File: config.mk
export PLATFORM = asap7
export DESIGN_NAME = spi_sensor_emulator
export DESIGN_NICKNAME = d
export VERILOG_FILES = /design/src/rtl/spi_emu_pkg.sv /design/src/rtl/spi_emu_sync_edge.sv /design/src/rtl/spi_sensor_emulator.sv
export SDC_FILE = /design/constraint.sdc
export NUM_CORES = 1
export LEC_CHECK = 0
export BUFFER_PORTS_ARGS = -buffer_cell BUFx2_ASAP7_75t_R
export CORE_ASPECT_RATIO = 1.2
export CORE_UTILIZATION = 45
export CORNER = BC
export DETAILED_ROUTE_END_ITERATION = 12
export PLACE_DENSITY = 0.67
export SLEW_MARGIN = 0
export SYNTH_ARGS = -nofsm -noshare
export SYNTH_HDL_FRONTEND = slang
export SYNTH_SLANG_ARGS = --single-unit
File: constraint.sdc
# times in ps, capacitances in fF
create_clock -name clk_sys -period 581 [get_ports clk_sys]
set_clock_uncertainty 10 [all_clocks]
set_input_delay 58.1 -clock clk_sys [delete_from_list [all_inputs] [get_ports clk_sys]]
set_output_delay 58.1 -clock clk_sys [all_outputs]
set_load 5 [all_outputs]
File: src/rtl/spi_emu_pkg.sv
// rtl/spi_emu_pkg.sv - shared encodings for the SPI sensor emulator
package spi_emu_pkg;

    typedef enum logic [1:0] {
        PAT_COUNTER = 2'b00,
        PAT_LFSR    = 2'b01,
        PAT_FIXED   = 2'b10,
        PAT_ECHO    = 2'b11
    } pattern_t;

    typedef enum logic [1:0] {
        ST_IDLE,
        ST_LOAD,
        ST_SHIFT,
        ST_DONE
    } state_t;

    // Right-shift Galois taps for x^32 + x^22 + x^2 + x + 1
    localparam logic [31:0] LFSR_POLY = 32'h8020_0003;

endpackage

File: src/rtl/spi_emu_sync_edge.sv
// rtl/spi_emu_sync_edge.sv - 2-FF synchroniser with rise/fall pulses
module spi_emu_sync_edge #(
    parameter int             W       = 3,
    parameter logic [W-1:0]   RST_VAL = '0
) (
    input  logic         clk,
    input  logic         rst,
    input  logic [W-1:0] din,
    output logic [W-1:0] dout,
    output logic [W-1:0] rise,
    output logic [W-1:0] fall
);

    logic [W-1:0] s1_q, s1_d;
    logic [W-1:0] s2_q, s2_d;
    logic [W-1:0] hist_q, hist_d;

    // Two metastability stages, then one history stage for edge detection
    always_comb begin
        s1_d   = din;
        s2_d   = s1_q;
        hist_d = s2_q;
    end

    // Synchroniser registers
    always_ff @(posedge clk or posedge rst) begin
        if (rst) begin
            s1_q   <= RST_VAL;
            s2_q   <= RST_VAL;
            hist_q <= RST_VAL;
        end else begin
            s1_q   <= s1_d;
            s2_q   <= s2_d;
            hist_q <= hist_d;
        end
    end

    assign dout = s2_q;
    assign rise = s2_q & ~hist_q;
    assign fall = ~s2_q & hist_q;

endmodule

File: src/rtl/spi_sensor_emulator.sv
// rtl/spi_sensor_emulator.sv - SPI slave emulating a multichannel sensor
module spi_sensor_emulator
    import spi_emu_pkg::*;
#(
    parameter int                WORD_W     = 32,
    parameter int                NUM_CH     = 4,
    parameter int                CPHA       = 1,
    parameter logic [WORD_W-1:0] FIXED_WORD = 32'hA5A5_5A5A,
    parameter logic [WORD_W-1:0] LFSR_SEED  = 32'hACE1_0001
) (
    input  logic              clk_sys,
    input  logic              rst,
    input  logic              enable,
    input  logic [1:0]        pattern_sel,
    input  logic              cs_n,
    input  logic              sclk,
    input  logic              mosi,
    output logic              miso,
    output logic              miso_oe,
    output logic [WORD_W-1:0] cmd_word,
    output logic              cmd_valid,
    output logic [15:0]       frame_cnt,
    output logic              short_frame_err
);

    localparam int CH_W = (NUM_CH > 1) ? $clog2(NUM_CH) : 1;
    localparam int SC_W = WORD_W - CH_W;
    localparam int BC_W = $clog2(WORD_W + 1);
    localparam logic [WORD_W-1:0] POLY = WORD_W'(LFSR_POLY);
    localparam logic [BC_W-1:0]   FULL = BC_W'(WORD_W);
    localparam logic [CH_W-1:0]   LAST_CH = CH_W'(NUM_CH - 1);

    logic [2:0] pin_sync, pin_rise, pin_fall;
    logic       sync_unused;

    spi_emu_sync_edge #(.W(3), .RST_VAL(3'b100)) u_sync (
        .clk  (clk_sys),
        .rst  (rst),
        .din  ({cs_n, sclk, mosi}),
        .dout (pin_sync),
        .rise (pin_rise),
        .fall (pin_fall)
    );

    logic cs_rise, cs_fall, mosi_s, launch_edge, sample_edge;
    assign cs_rise     = pin_rise[2];
    assign cs_fall     = pin_fall[2];
    assign mosi_s      = pin_sync[0];
    assign launch_edge = (CPHA != 0) ? pin_rise[1] : pin_fall[1];
    assign sample_edge = (CPHA != 0) ? pin_fall[1] : pin_rise[1];
    assign sync_unused = &{pin_sync[2:1], pin_rise[0], pin_fall[0]};

    state_t            state_q, state_d;
    pattern_t          pat_q, pat_d;
    logic [WORD_W-1:0] tx_sr_q, tx_sr_d, rx_sr_q, rx_sr_d;
    logic [BC_W-1:0]   bit_cnt_q, bit_cnt_d;
    logic              miso_q, miso_d, miso_oe_q, miso_oe_d;
    logic [WORD_W-1:0] cmd_word_q, cmd_word_d;
    logic              cmd_valid_q, cmd_valid_d, short_q, short_d;
    logic [15:0]       frame_cnt_q, frame_cnt_d;
    logic [CH_W-1:0]   ch_idx_q, ch_idx_d;
    logic [SC_W-1:0]   sample_cnt_q, sample_cnt_d;
    logic [WORD_W-1:0] lfsr_q, lfsr_d;
    logic [WORD_W-1:0] tx_word, lfsr_next;

    // Word presented to the master for the frame being loaded
    always_comb begin
        tx_word   = FIXED_WORD;
        lfsr_next = (lfsr_q >> 1) ^ (lfsr_q[0] ? POLY : '0);
        case (pattern_t'(pattern_sel))
            PAT_COUNTER: tx_word = {ch_idx_q, sample_cnt_q};
            PAT_LFSR:    tx_word = lfsr_q;
            PAT_FIXED:   tx_word = FIXED_WORD;
            PAT_ECHO:    tx_word = cmd_word_q;
            default:     tx_word = FIXED_WORD;
        endcase
    end

    // Frame FSM: next state, shift registers and frame bookkeeping
    always_comb begin
        state_d      = state_q;
        pat_d        = pat_q;
        tx_sr_d      = tx_sr_q;
        rx_sr_d      = rx_sr_q;
        bit_cnt_d    = bit_cnt_q;
        miso_d       = miso_q;
        miso_oe_d    = miso_oe_q;
        cmd_word_d   = cmd_word_q;
        cmd_valid_d  = 1'b0;
        short_d      = 1'b0;
        frame_cnt_d  = frame_cnt_q;
        ch_idx_d     = ch_idx_q;
        sample_cnt_d = sample_cnt_q;
        lfsr_d       = lfsr_q;
        case (state_q)
            ST_IDLE: begin
                if (cs_fall && enable) state_d = ST_LOAD;
            end
            ST_LOAD: begin
                pat_d     = pattern_t'(pattern_sel);
                miso_oe_d = 1'b1;
                bit_cnt_d = '0;
                rx_sr_d   = '0;
                if (CPHA == 0) begin
                    miso_d  = tx_word[WORD_W-1];
                    tx_sr_d = tx_word << 1;
                end else begin
                    miso_d  = 1'b0;
                    tx_sr_d = tx_word;
                end
                state_d = cs_rise ? ST_DONE : ST_SHIFT;
            end
            ST_SHIFT: begin
                if (bit_cnt_q != FULL) begin
                    if (launch_edge) begin
                        miso_d  = tx_sr_q[WORD_W-1];
                        tx_sr_d = tx_sr_q << 1;
                    end
                    if (sample_edge) begin
                        rx_sr_d   = {rx_sr_q[WORD_W-2:0], mosi_s};
                        bit_cnt_d = bit_cnt_q + 1'b1;
                    end
                end
                if (bit_cnt_d == FULL) miso_d = 1'b0;
                // A sample in the same cycle as CS rise is already in bit_cnt_d
                if (cs_rise) state_d = ST_DONE;
            end
            ST_DONE: begin
                if (bit_cnt_q == FULL) begin
                    cmd_word_d  = rx_sr_q;
                    cmd_valid_d = 1'b1;
                    frame_cnt_d = frame_cnt_q + 16'd1;
                    if (ch_idx_q == LAST_CH) begin
                        ch_idx_d     = '0;
                        sample_cnt_d = sample_cnt_q + 1'b1;
                    end else begin
                        ch_idx_d = ch_idx_q + 1'b1;
                    end
                    if (pat_q == PAT_LFSR) lfsr_d = lfsr_next;
                end else begin
                    short_d = 1'b1;
                end
                miso_oe_d = 1'b0;
                miso_d    = 1'b0;
                state_d   = ST_IDLE;
            end
            default: state_d = ST_IDLE;
        endcase
    end

    // State and datapath registers
    always_ff @(posedge clk_sys or posedge rst) begin
        if (rst) begin
            state_q      <= ST_IDLE;
            pat_q        <= PAT_COUNTER;
            tx_sr_q      <= '0;
            rx_sr_q      <= '0;
            bit_cnt_q    <= '0;
            miso_q       <= 1'b0;
            miso_oe_q    <= 1'b0;
            cmd_word_q   <= '0;
            cmd_valid_q  <= 1'b0;
            short_q      <= 1'b0;
            frame_cnt_q  <= '0;
            ch_idx_q     <= '0;
            sample_cnt_q <= '0;
            lfsr_q       <= LFSR_SEED;
        end else begin
            state_q      <= state_d;
            pat_q        <= pat_d;
            tx_sr_q      <= tx_sr_d;
            rx_sr_q      <= rx_sr_d;
            bit_cnt_q    <= bit_cnt_d;
            miso_q       <= miso_d;
            miso_oe_q    <= miso_oe_d;
            cmd_word_q   <= cmd_word_d;
            cmd_valid_q  <= cmd_valid_d;
            short_q      <= short_d;
            frame_cnt_q  <= frame_cnt_d;
            ch_idx_q     <= ch_idx_d;
            sample_cnt_q <= sample_cnt_d;
            lfsr_q       <= lfsr_d;
        end
    end

    assign miso            = miso_q;
    assign miso_oe         = miso_oe_q;
    assign cmd_word        = cmd_word_q;
    assign cmd_valid       = cmd_valid_q;
    assign frame_cnt       = frame_cnt_q;
    assign short_frame_err = short_q;

endmodule

==> results of run 1 <==
-- per-stage QoR --
| stage | setup WS (ps) | utilization | cells | power [uW] |
|---|---|---|---|---|
| floorplan | 246.9 | - | 1100 | 719.5 |
| global placement | 210.7 | 0.5018 | 1251 | 738.2 |
| detailed placement | 205.8 | 0.5026 | 1252 | 743.7 |
| CTS | 203.7 | 0.5208 | 1291 | 1151 |
| global route | 184.6 | 0.5208 | 1291 | 1183 |
| finish | 192.1 | 0.5208 | 1291 | 1146 |
-- layer usage --
layer | vias to the layer above | global-route usage
M7 | - | 0
M2 | 5257 | 0.2037
M3 | 485 | 0.1571
M5 | 0 | 0.02576
M6 | 0 | 0
M4 | 56 | 0.02087
M1 | 3320 | -
-- Yosys cell counts (all sizes together) --
master	n
BUF	56
NOR2	12
NOR3	2
XNOR2	33
AND3	5
OA211	31
AOI21	65
INV	117
AND5	1
OR3	54
DFFASRHQN	198
XOR2	12
AO21	39
OR2	6
OAI21	37
AND4	4
OR4	31
NAND2	43
OR5	9
AND2	75
AO33	1
TIEHI	1
OA21	36
AO32	4
AO221	31
-- cell type report --
cell class / instances / area (um2) / area share
Multi-Input combinational cell: 531 / 57.39 / 0.3560
Tap cell: 142 / 4.141 / 0.02569
Sequential cell: 198 / 75.06 / 0.4656
Clock inverter: 10 / 0.8019 / 0.004975
Clock buffer: 22 / 4.316 / 0.02677
Inverter: 117 / 5.176 / 0.03211
Timing Repair Buffer: 73 / 5.657 / 0.03509
Tie cell: 198 / 8.661 / 0.05373
-- power by group through the flow --
stage | clock [uW] | sequential [uW] | combinational [uW]
global route | 427 | 459 | 297
global placement | 0 | 463 | 275
finish | 407 | 456 | 283
CTS | 413 | 456 | 282
floorplan | 0 | 450 | 269
detailed placement | 0 | 463 | 280
-- repair_timing --
item | CTS | global route
hold buffers | 7 | 0
setup buffers | 0 | 0
setup endpoints to repair | 0 | 0
hold endpoints to repair | 4 | 0
-- worst max path at each step --
stage	start	endpoint	slack, ps	depth (start not counted)
2_1_floorplan	rst	lfsr_q[0]$_DFFE_PP1P_	247	1
3_3_place_gp	state_q[0]$_DFFE_PP0P_	lfsr_q[25]$_DFFE_PP0P_	211	6
3_5_place_dp	state_q[0]$_DFFE_PP0P_	lfsr_q[23]$_DFFE_PP1P_	206	6
4_1_cts	state_q[0]$_DFFE_PP0P_	lfsr_q[14]$_DFFE_PP0P_	204	6
5_1_grt	state_q[0]$_DFFE_PP0P_	lfsr_q[23]$_DFFE_PP1P_	185	6
6_report	state_q[0]$_DFFE_PP0P_	lfsr_q[23]$_DFFE_PP1P_	192	6
-- cells by family (layout without fill, tap and decap cells) --
logic type | Yosys count | in the layout
compound gates | 244 | 244
simple gates | 242 | 242
flops | 198 | 198
buf+inv | 173 | 222
xor+xnor | 45 | 45
other cells | 1 | 198
-- registers in the layout, summed over array words and instances, names as in the netlist, 3 cells and up --
name / cells
bit_cnt_q: 6
cmd_word: 32
frame_cnt: 16
lfsr_q: 32
rx_sr_q: 32
sample_cnt_q: 30
tx_sr_q: 32
u_sync.dout: 3
u_sync.s1_q: 3
==> impl_metrics.py, run 1 <==
metrics = {
    "global_route": {
        "grt_max_degree": 98,
        "grt_pass1_vias": 8328,
        "grt_remaining_overflow": 0,
        "grt_usage": 0.08237,
        "grt_first_pass_wirelength_um": 4181,
    },
    "power_and_ir_drop": {
        "power_frac_seq": 0.398,
        "p_sw_frac": 0.3504,
        "clkPwrFrac": 0.355,
        "p_switching_uw": 401.5,
        "leakage_uw": 0.07561,
        "pwr_density_cell_mw_per_mm2": 7109,
        "ir_drop_mv": 2.698,
        "comb_power_share": 0.247,
        "intPower_uw": 744.3,
    },
    "worst_setup_path": {
        "reg2reg_to": "lfsr_q[23]$_DFFE_PP1P_",
        "critPathBufInv": 1,
        "r2r_setup_slack_ps": 192,
        "cp_top_family": "simple AND/OR/NAND/NOR gates",
        "cp_data_arrival_time_ps": 435,
        "slowest_stage": "AND3x1",
        "worstPathCellList": "OR2x2 > OR5x2 > INVx2 > AND3x1 > AND2x2 > AOI21x1",
        "critPathCaptureType": "flop",
        "required_ps": 627,
        "reg2reg_from": "state_q[0]$_DFFE_PP0P_",
        "cpPeakStageDelay_ps": 80,
        "start_kind": "flop",
        "r2r_cells": 6,
        "cp_max_fo": 37,
        "critical_path_class": "reg2reg",
    },
    "layout": {
        "area_growth_pct": 13.64,
        "n_fill_cell": 1602,
        "fin_area_um2": 161.2,
        "layout_common_cells": "198 x DFFASRHQNx1, 198 x TIEHIx1, 115 x INVx1",
        "drive_gt1_frac": 0.2689,
        "n_antenna_cell": 0,
        "final_nets": 1144,
    },
    "clock_network": {
        "clk_latency_ps": 65,
        "clkSinkCount": 198,
        "root_buffer": "BUFx4",
        "numCtsBuffers": 17,
        "cts_resized": 0,
        "cts_tree": "built",
        "clk_pin_slew_worst_paths_ps": 14,
        "cts_max_level": 4,
        "clockBufferDepth": 2,
    },
    "floorplanning": {
        "die_w_um": 18.21,
        "dieArea_um2": 390.5,
        "die_h_um": 21.45,
        "rows": 71,
        "io_pins": 60,
        "coreArea_um2": 309.5,
        "start_util": 0.4583,
    },
    "sta": {
        "post-route-min-period_ps": 388.9,
        "max_clock_freq_ghz": 2.571,
        "maxSlewHeadroom": 0.2018,
        "min_period_over_period": 0.6694,
        "setup_tns_ps": 0,
        "tightest_slew_ps": 255.4,
        "maxSlewViolCount": 0,
        "fin_hold_ws_ps": 2.111,
        "setup_viol": 0,
        "rsz0062_at_grt": "no",
        "hold_violations": 0,
    },
    "yosys": {
        "synth_area_leaders": "DFFASRHQNx1 53%, AOI21x1 5.3%, AND2x2 4.6%",
        "yosysWarnings": 1,
        "synth-xor-area-share": 0.05108,
        "synth_top_area_cell": "DFFASRHQNx1",
        "syn_area_um2": 141.8,
        "synth_comb_area_leader": "compound AO/OA/AOI/OAI gates",
        "synth_adder_area_share": 0,
        "postSynthAreaPerCell_um2": 0.1571,
        "synth_top_area_frac": 0.5291,
        "syn_inst": 903,
        "synth_compound_area_frac": 0.1955,
        "synth_cell_types": 33,
        "ys_ff_latch": 198,
        "synth-seq-area-share": 0.5291,
        "yosys.area_share.simple": 0.1580,
    },
    "place": {
        "dpl.hpwl_um": 1758,
        "portBuffers": 59,
        "placed_cell_area_um2": 155.6,
        "gp_congestion": 0.5549,
    },
    "run": {
        "cap_violations": 0,
    },
    "hold_path": {
        "hold_path.class": "in2async",
    },
    "routing": {
        "drcViolationCount": 0,
        "first_iter_violations": 342,
        "wl_m4_um": 222,
        "wire_per_inst_um": 1.969,
        "first_pass_iters": 4,
        "m2Wirelength_um": 997,
        "routed_wl_um": 2542,
        "highest-signal-layer": "M5",
        "dr_wl_m3_um": 1257,
        "vias": 9118,
        "vias_per_cell": 7.063,
        "antenna_left": 0,
    },
    "run_status": {
        "status": "finished clean",
    },
}
(Power assumes the default switching activity.)
==> run 2, diff against run 1 <==
--- a/config.mk
+++ b/config.mk
@@ -10,7 +10,7 @@
 export CORE_UTILIZATION = 45
 export CORNER = BC
 export DETAILED_ROUTE_END_ITERATION = 12
-export PLACE_DENSITY = 0.67
+export PLACE_DENSITY = 0.65
 export SLEW_MARGIN = 0
 export SYNTH_ARGS = -nofsm -noshare
 export SYNTH_HDL_FRONTEND = slang
==> constraint.sdc (replaced) <==
# times in ps, capacitances in fF
create_clock -name clk_sys -period 400 [get_ports clk_sys]
set_clock_uncertainty 10 [all_clocks]
set_input_delay 40 -clock clk_sys [delete_from_list [all_inputs] [get_ports clk_sys]]
set_output_delay 40 -clock clk_sys [all_outputs]
set_load 5 [all_outputs]
==> impl_metrics.py, run 2 (synthesized netlist as in run 1, its figures left out) <==
metrics = {
    "layout": {
        "layout_common_cells": "198 x DFFASRHQNx1, 198 x TIEHIx1, 115 x INVx1",
        "n_fill_cell": 1620,
        "area_growth_pct": 14.54,
        "drive_gt1_frac": 0.2814,
        "n_antenna_cell": 0,
        "final_nets": 1164,
    },
    "floorplanning": {
        "coreArea_um2": 309.5,
        "die_w_um": 18.21,
        "rows": 71,
        "io_pins": 60,
        "start_util": 0.4583,
        "die_h_um": 21.45,
        "dieArea_um2": 390.5,
    },
    "sta": {
        "min_period_over_period": 0.7446,
        "post-route-min-period_ps": 297.8,
        "max_clock_freq_ghz": 3.358,
        "tightest_slew_ps": 195.5,
        "fin_ws_ps": 102.2,
        "setup_tns_ps": 0,
        "rsz0062_at_grt": "no",
        "hold_violations": 0,
        "setup_viol": 0,
        "maxSlewHeadroom": 0.3889,
        "fin_hold_ws_ps": 4.193,
        "maxSlewViolCount": 0,
    },
    "routing": {
        "first_iter_violations": 240,
        "antenna_left": 0,
        "first_pass_iters": 4,
        "vias_per_cell": 6.879,
        "wire_per_inst_um": 1.985,
        "vias": 9019,
        "routed_wl_um": 2602,
        "drcViolationCount": 0,
    },
    "place": {
        "portBuffers": 59,
        "gp_congestion": 0.5478,
        "place_ws_ps": 109.2,
        "dpl.hpwl_um": 1830,
    },
    "power_and_ir_drop": {
        "ir_drop_mv": 4.517,
        "leakage_uw": 0.07637,
        "pwr_density_cell_mw_per_mm2": 10120,
    },
    "global_route": {
        "grt_use_m3": 0.1604,
        "grt_usage": 0.08358,
        "grt_use_m2": 0.2091,
        "grt_pass1_vias": 8252,
        "grt_use_m4": 0.01945,
        "grt_remaining_overflow": 0,
        "grt_max_degree": 76,
        "grt_first_pass_wirelength_um": 4222,
        "grt.busiest_layer": "M2",
    },
    "worst_setup_path": {
        "critical_path_class": "reg2reg",
        "cp_max_fo": 31,
        "required_ps": 437,
        "critPathCaptureType": "flop",
        "cp_data_arrival_time_ps": 335,
        "start_kind": "flop",
    },
    "clock_network": {
        "cts_tree": "built",
        "numCtsBuffers": 17,
        "cts_max_level": 4,
        "clk_pin_slew_worst_paths_ps": 14,
        "clockBufferDepth": 2,
        "clkSinkCount": 198,
        "root_buffer": "BUFx4",
        "clk_latency_ps": 65,
        "postCtsSetupRepairBufs": 0,
    },
    "hold_path": {
        "hold_path.class": "in2async",
    },
    "run": {
        "cap_violations": 0,
    },
    "run_status": {
        "status": "finished clean",
    },
}
[run 2: area by class of cell]
| cell class | count | area [um2] | share of cell area |
|---|---|---|---|
| tie cells | 198 | 8.661 | 0.05330 |
| repair buffers | 93 | 7.144 | 0.04397 |
| clock inverters | 10 | 0.8748 | 0.005384 |
| clock buffers | 22 | 4.039 | 0.02486 |
| multi-input cells | 531 | 57.39 | 0.3532 |
| well taps | 142 | 4.141 | 0.02548 |
| inverters | 117 | 5.176 | 0.03186 |
| flip-flops and latches | 198 | 75.06 | 0.4620 |
[run 2: per-stage QoR]
step | instance area, um2 | power, uW | instances | utilization
2_1_floorplan | 150.5 | 1045 | 1100 | -
5_1_grt | 162.5 | 1704 | 1311 | 0.5249
6_report | 162.5 | 1644 | 1311 | 0.5249
3_5_place_dp | 156.3 | 1082 | 1262 | 0.5051
3_3_place_gp | 156.3 | 1079 | 1262 | 0.5051
4_1_cts | 162.5 | 1654 | 1311 | 0.5249
[run 2: worst max-delay path, cell delays in order (launching register included)]
cell,delay [ps]
DFFASRHQNx1,64
NAND2x1,12
OR4x1,56
AO21x1,65
OA211x2,53
AOI21x1,10
[run 2: power by group]
group | internal (uW) | switching [uW]
registers | 591 | 69.8
logic | 175 | 239
clock network | 291 | 278
[run 2: worst paths after layout]
kind | startpoint | endpoint | slack (ps) | cells after the start
max | bit_cnt_q[0]$_DFFE_PP0P_ | tx_sr_q[23]$_DFFE_PP0P_ | 102 | 5
max reg2reg | bit_cnt_q[0]$_DFFE_PP0P_ | tx_sr_q[23]$_DFFE_PP0P_ | 102 | 5
max in group asynchronous | rst | u_sync.hist_q[1]$_DFF_PP0_ | 263 | 5
min reg2reg | u_sync.s1_q[1]$_DFF_PP0_ | u_sync.dout[1]$_DFF_PP0_ | 22 | 1
min | rst | cmd_word[22]$_DFFE_PP0P_ | 4 | 4
min in group clk_sys | pattern_sel[1] | pat_q[1]$_DFFE_PP0P_ | 8 | 3
[run 2: routing by layer]
metal / wire length, um / vias up
M1: - / 3360
M2: 1028 / 5175
M3: 1280 / 425
M4: 227 / 59
M5: 66 / 0
M6: 0 / 0
M7: 0 / -
[run 2: timing repair]
item,4_1_cts,5_1_grt
hold buffers,17,0
endpoints found under the hold margin,29,0
gates resized for setup,0,0
==> run 3, diff against run 2 <==
--- a/config.mk
+++ b/config.mk
@@ -5,6 +5,7 @@
 export SDC_FILE = /design/constraint.sdc
 export NUM_CORES = 1
 export LEC_CHECK = 0
+export ABC_AREA = 1
 export BUFFER_PORTS_ARGS = -buffer_cell BUFx2_ASAP7_75t_R
 export CORE_ASPECT_RATIO = 1.2
 export CORE_UTILIZATION = 45
==> constraint.sdc (replaced) <==
# times in ps, capacitances in fF
create_clock -name clk_sys -period 290 [get_ports clk_sys]
set_clock_uncertainty 10 [all_clocks]
set_input_delay 29 -clock clk_sys [delete_from_list [all_inputs] [get_ports clk_sys]]
set_output_delay 29 -clock clk_sys [all_outputs]
set_load 5 [all_outputs]
==> impl_metrics.py, run 3 <==
metrics = {
    "run_status": {
        "status": "finished clean",
    },
    "worst_setup_path": {
        "worstPathCellList": "INVx1 > NOR2x2 > BUFx6f > AOI221x1 > AOI22x1 > AO21x2",
        "critical_path_class": "reg2reg",
        "critPathCaptureType": "flop",
        "required_ps": 330,
        "cp_data_arrival_time_ps": 287,
        "start_kind": "flop",
        "cpPeakStageDelay_ps": 54,
        "cp_max_fo": 46,
        "slowest_stage": "DFFASRHQNx1",
    },
    "routing": {
        "vias_per_cell": 6.746,
        "drcViolationCount": 0,
        "vias": 9566,
        "antenna_left": 0,
        "wl_m4_um": 223,
        "routed_wl_um": 2952,
        "m2Wirelength_um": 1193,
        "dr_wl_m3_um": 1496,
        "first_iter_violations": 201,
        "first_pass_iters": 4,
        "wire_per_inst_um": 2.082,
    },
    "yosys": {
        "postSynthAreaPerCell_um2": 0.1519,
        "synth_area_leaders": "DFFASRHQNx1 51%, NOR2x1 10%, AO21x1 6.5%",
        "synthArstFlopShare": 1.000,
        "synth_top_area_frac": 0.5059,
        "yosysWarnings": 1,
        "yosysMostFrequentCell": "DFFASRHQNx1",
        "synth_adder_area_share": 0,
        "synth_top_area_cell": "DFFASRHQNx1",
        "synth_comb_area_leader": "compound AO/OA/AOI/OAI gates",
        "synth_cell_types": 35,
        "syn_inst": 977,
        "ys.flop_type": "DFFASRHQNx1",
        "synthTopCellsByCount": "198 x DFFASRHQNx1, 170 x NOR2x1, 150 x INVx1",
        "synth_compound_area_frac": 0.2036,
        "yosys.area_share.simple": 0.1733,
        "syn_area_um2": 148.4,
        "synth-seq-area-share": 0.5059,
        "synth-xor-area-share": 0.04000,
        "ys_ff_latch": 198,
    },
    "sta": {
        "tightest_slew_ps": 140.0,
        "maxSlewHeadroom": 0.5625,
        "maxSlewViolCount": 0,
        "post-route-min-period_ps": 247.4,
        "setup_viol": 0,
        "hold_violations": 0,
        "setup_tns_ps": 0,
        "rsz0062_at_grt": "no",
        "fin_hold_ws_ps": 0.2288,
        "min_period_over_period": 0.8532,
        "max_clock_freq_ghz": 4.041,
    },
    "floorplanning": {
        "start_util": 0.4555,
        "die_w_um": 18.58,
        "dieArea_um2": 406.6,
        "io_pins": 60,
        "rows": 73,
        "coreArea_um2": 325.7,
        "die_h_um": 21.89,
    },
    "power_and_ir_drop": {
        "ir_drop_mv": 6.929,
        "intPower_uw": 1451,
        "leakage_uw": 0.07469,
        "p_total_uw": 2371,
        "p_sw_frac": 0.3882,
        "p_switching_uw": 920.4,
        "pwr_density_cell_mw_per_mm2": 13760,
        "power_frac_seq": 0.362,
        "comb_power_share": 0.290,
        "clkPwrFrac": 0.348,
    },
    "layout": {
        "seq_area_um2": 75.06,
        "layout_common_cells": "198 x DFFASRHQNx1, 198 x TIEHIx1, 169 x NOR2x1",
        "final_nets": 1267,
        "n_antenna_cell": 0,
        "drive_gt1_frac": 0.1950,
        "multi_input_area_um2": 62.01,
        "n_fill_cell": 1688,
        "area_growth_pct": 16.17,
    },
    "clock_network": {
        "cts_tree": "built",
        "clkSinkCount": 198,
        "root_buffer": "BUFx4",
        "numCtsBuffers": 17,
        "clk_pin_slew_worst_paths_ps": 15,
        "cts_resized": 0,
        "clk_latency_ps": 66,
        "clockBufferDepth": 2,
        "cts_max_level": 4,
    },
    "global_route": {
        "grt_max_degree": 58,
        "grt_usage": 0.08949,
        "grt_first_pass_wirelength_um": 4609,
        "grt_pass1_vias": 8751,
        "grt_remaining_overflow": 0,
    },
    "run": {
        "cap_violations": 0,
    },
    "hold_path": {
        "hold_path.class": "in2async",
    },
    "place": {
        "portBuffers": 59,
        "gp_congestion": 0.5675,
        "dpl.hpwl_um": 2089,
    },
}
run 3: changes by cell type after synthesis, moves of 32 or more:
cell,previous run,this run
AO21x1,39,110
NOR2x1,12,170
AOI21x1,65,14
AOI22x1,0,44
AO22x1,0,32
AND2x2,75,14
OR3x1,51,2
INVx1,116,150
run 3: worst paths after layout:
kind                                            end  depth (start not counted)  slack [ps]                     start
setup reg to reg            tx_sr_q[23]$_DFFE_PP0P_                          6          43    state_q[0]$_DFFE_PP0P_
setup / recovery            tx_sr_q[23]$_DFFE_PP0P_                          6          43    state_q[0]$_DFFE_PP0P_
hold reg to reg            u_sync.dout[1]$_DFF_PP0_                          1          21  u_sync.s1_q[1]$_DFF_PP0_
hold / removal             cmd_word[25]$_DFFE_PP0P_                          4         0.2                       rst
max in group asynchronous    lfsr_q[10]$_DFFE_PP0P_                          5         179                       rst
min in group clk_sys        tx_sr_q[24]$_DFFE_PP0P_                          5          10            pattern_sel[0]
run 3: per-stage QoR:
| stage | std cells | area [um2] | utilization | worst slack (ps) |
|---|---|---|---|---|
| floorplan | 1174 | 157.0 | - | 71.81 |
| global placement | 1363 | 164.3 | 0.5046 | 53.69 |
| detailed placement | 1363 | 164.3 | 0.5046 | 49.72 |
| CTS | 1418 | 172.4 | 0.5292 | 43.69 |
| global route | 1418 | 172.4 | 0.5292 | 36.90 |
| finish | 1418 | 172.4 | 0.5292 | 42.56 |
run 3: area by class of cell:
class	instances	share of cell area
clock buffers	18	0.02090
clock inverters	14	0.01590
repair buffers	112	0.05262
inverters	155	0.04035
tie cells	198	0.05025
flip-flops and latches	198	0.4355
multi-input cells	577	0.3598
well taps	146	0.02470
run 3: cells by family (layout without fill, tap and decap cells):
kind of cell           after synthesis  after routing
AO/OA/AOI/OAI                      263            263
XOR/XNOR                            37             37
buffers and inverters              201            299
flip-flops                         198            198
other                                1            198
AND/OR/NAND/NOR                    277            277
run 3: per-layer routing:
layer,part of all wire,global-route usage,vias to the layer above
M2,0.40,0.2216,5560
M1,-,-,3517
M3,0.51,0.1826,447
M5,0.013,0.01615,0
M7,0,0,-
M4,0.076,0.01850,42
M6,0,0,0
run 3: worst max-delay path: cells and delay by family (launching register included):
| family | cells | cell delay, ps |
|---|---|---|
| simple gates | 1 | 15 |
| buf+inv | 2 | 45 |
| flops | 1 | 54 |
| compound gates | 3 | 67 |
run 3: repair_timing:
action	4_1_cts	5_1_grt
setup buffers	0	0
endpoints found under the hold margin	55	0
endpoints found under the setup margin	0	0
hold buffers	23	0
run 3: power by group through the flow:
stage                     Clock (uW)  Sequential (uW)  Combinational, uW
after floorplan                    0              865                630
after global placement             0              875                671
after detailed placement           0              874                676
after CTS                        833              859                685
after global routing             860              862                722
final                            825              858                689
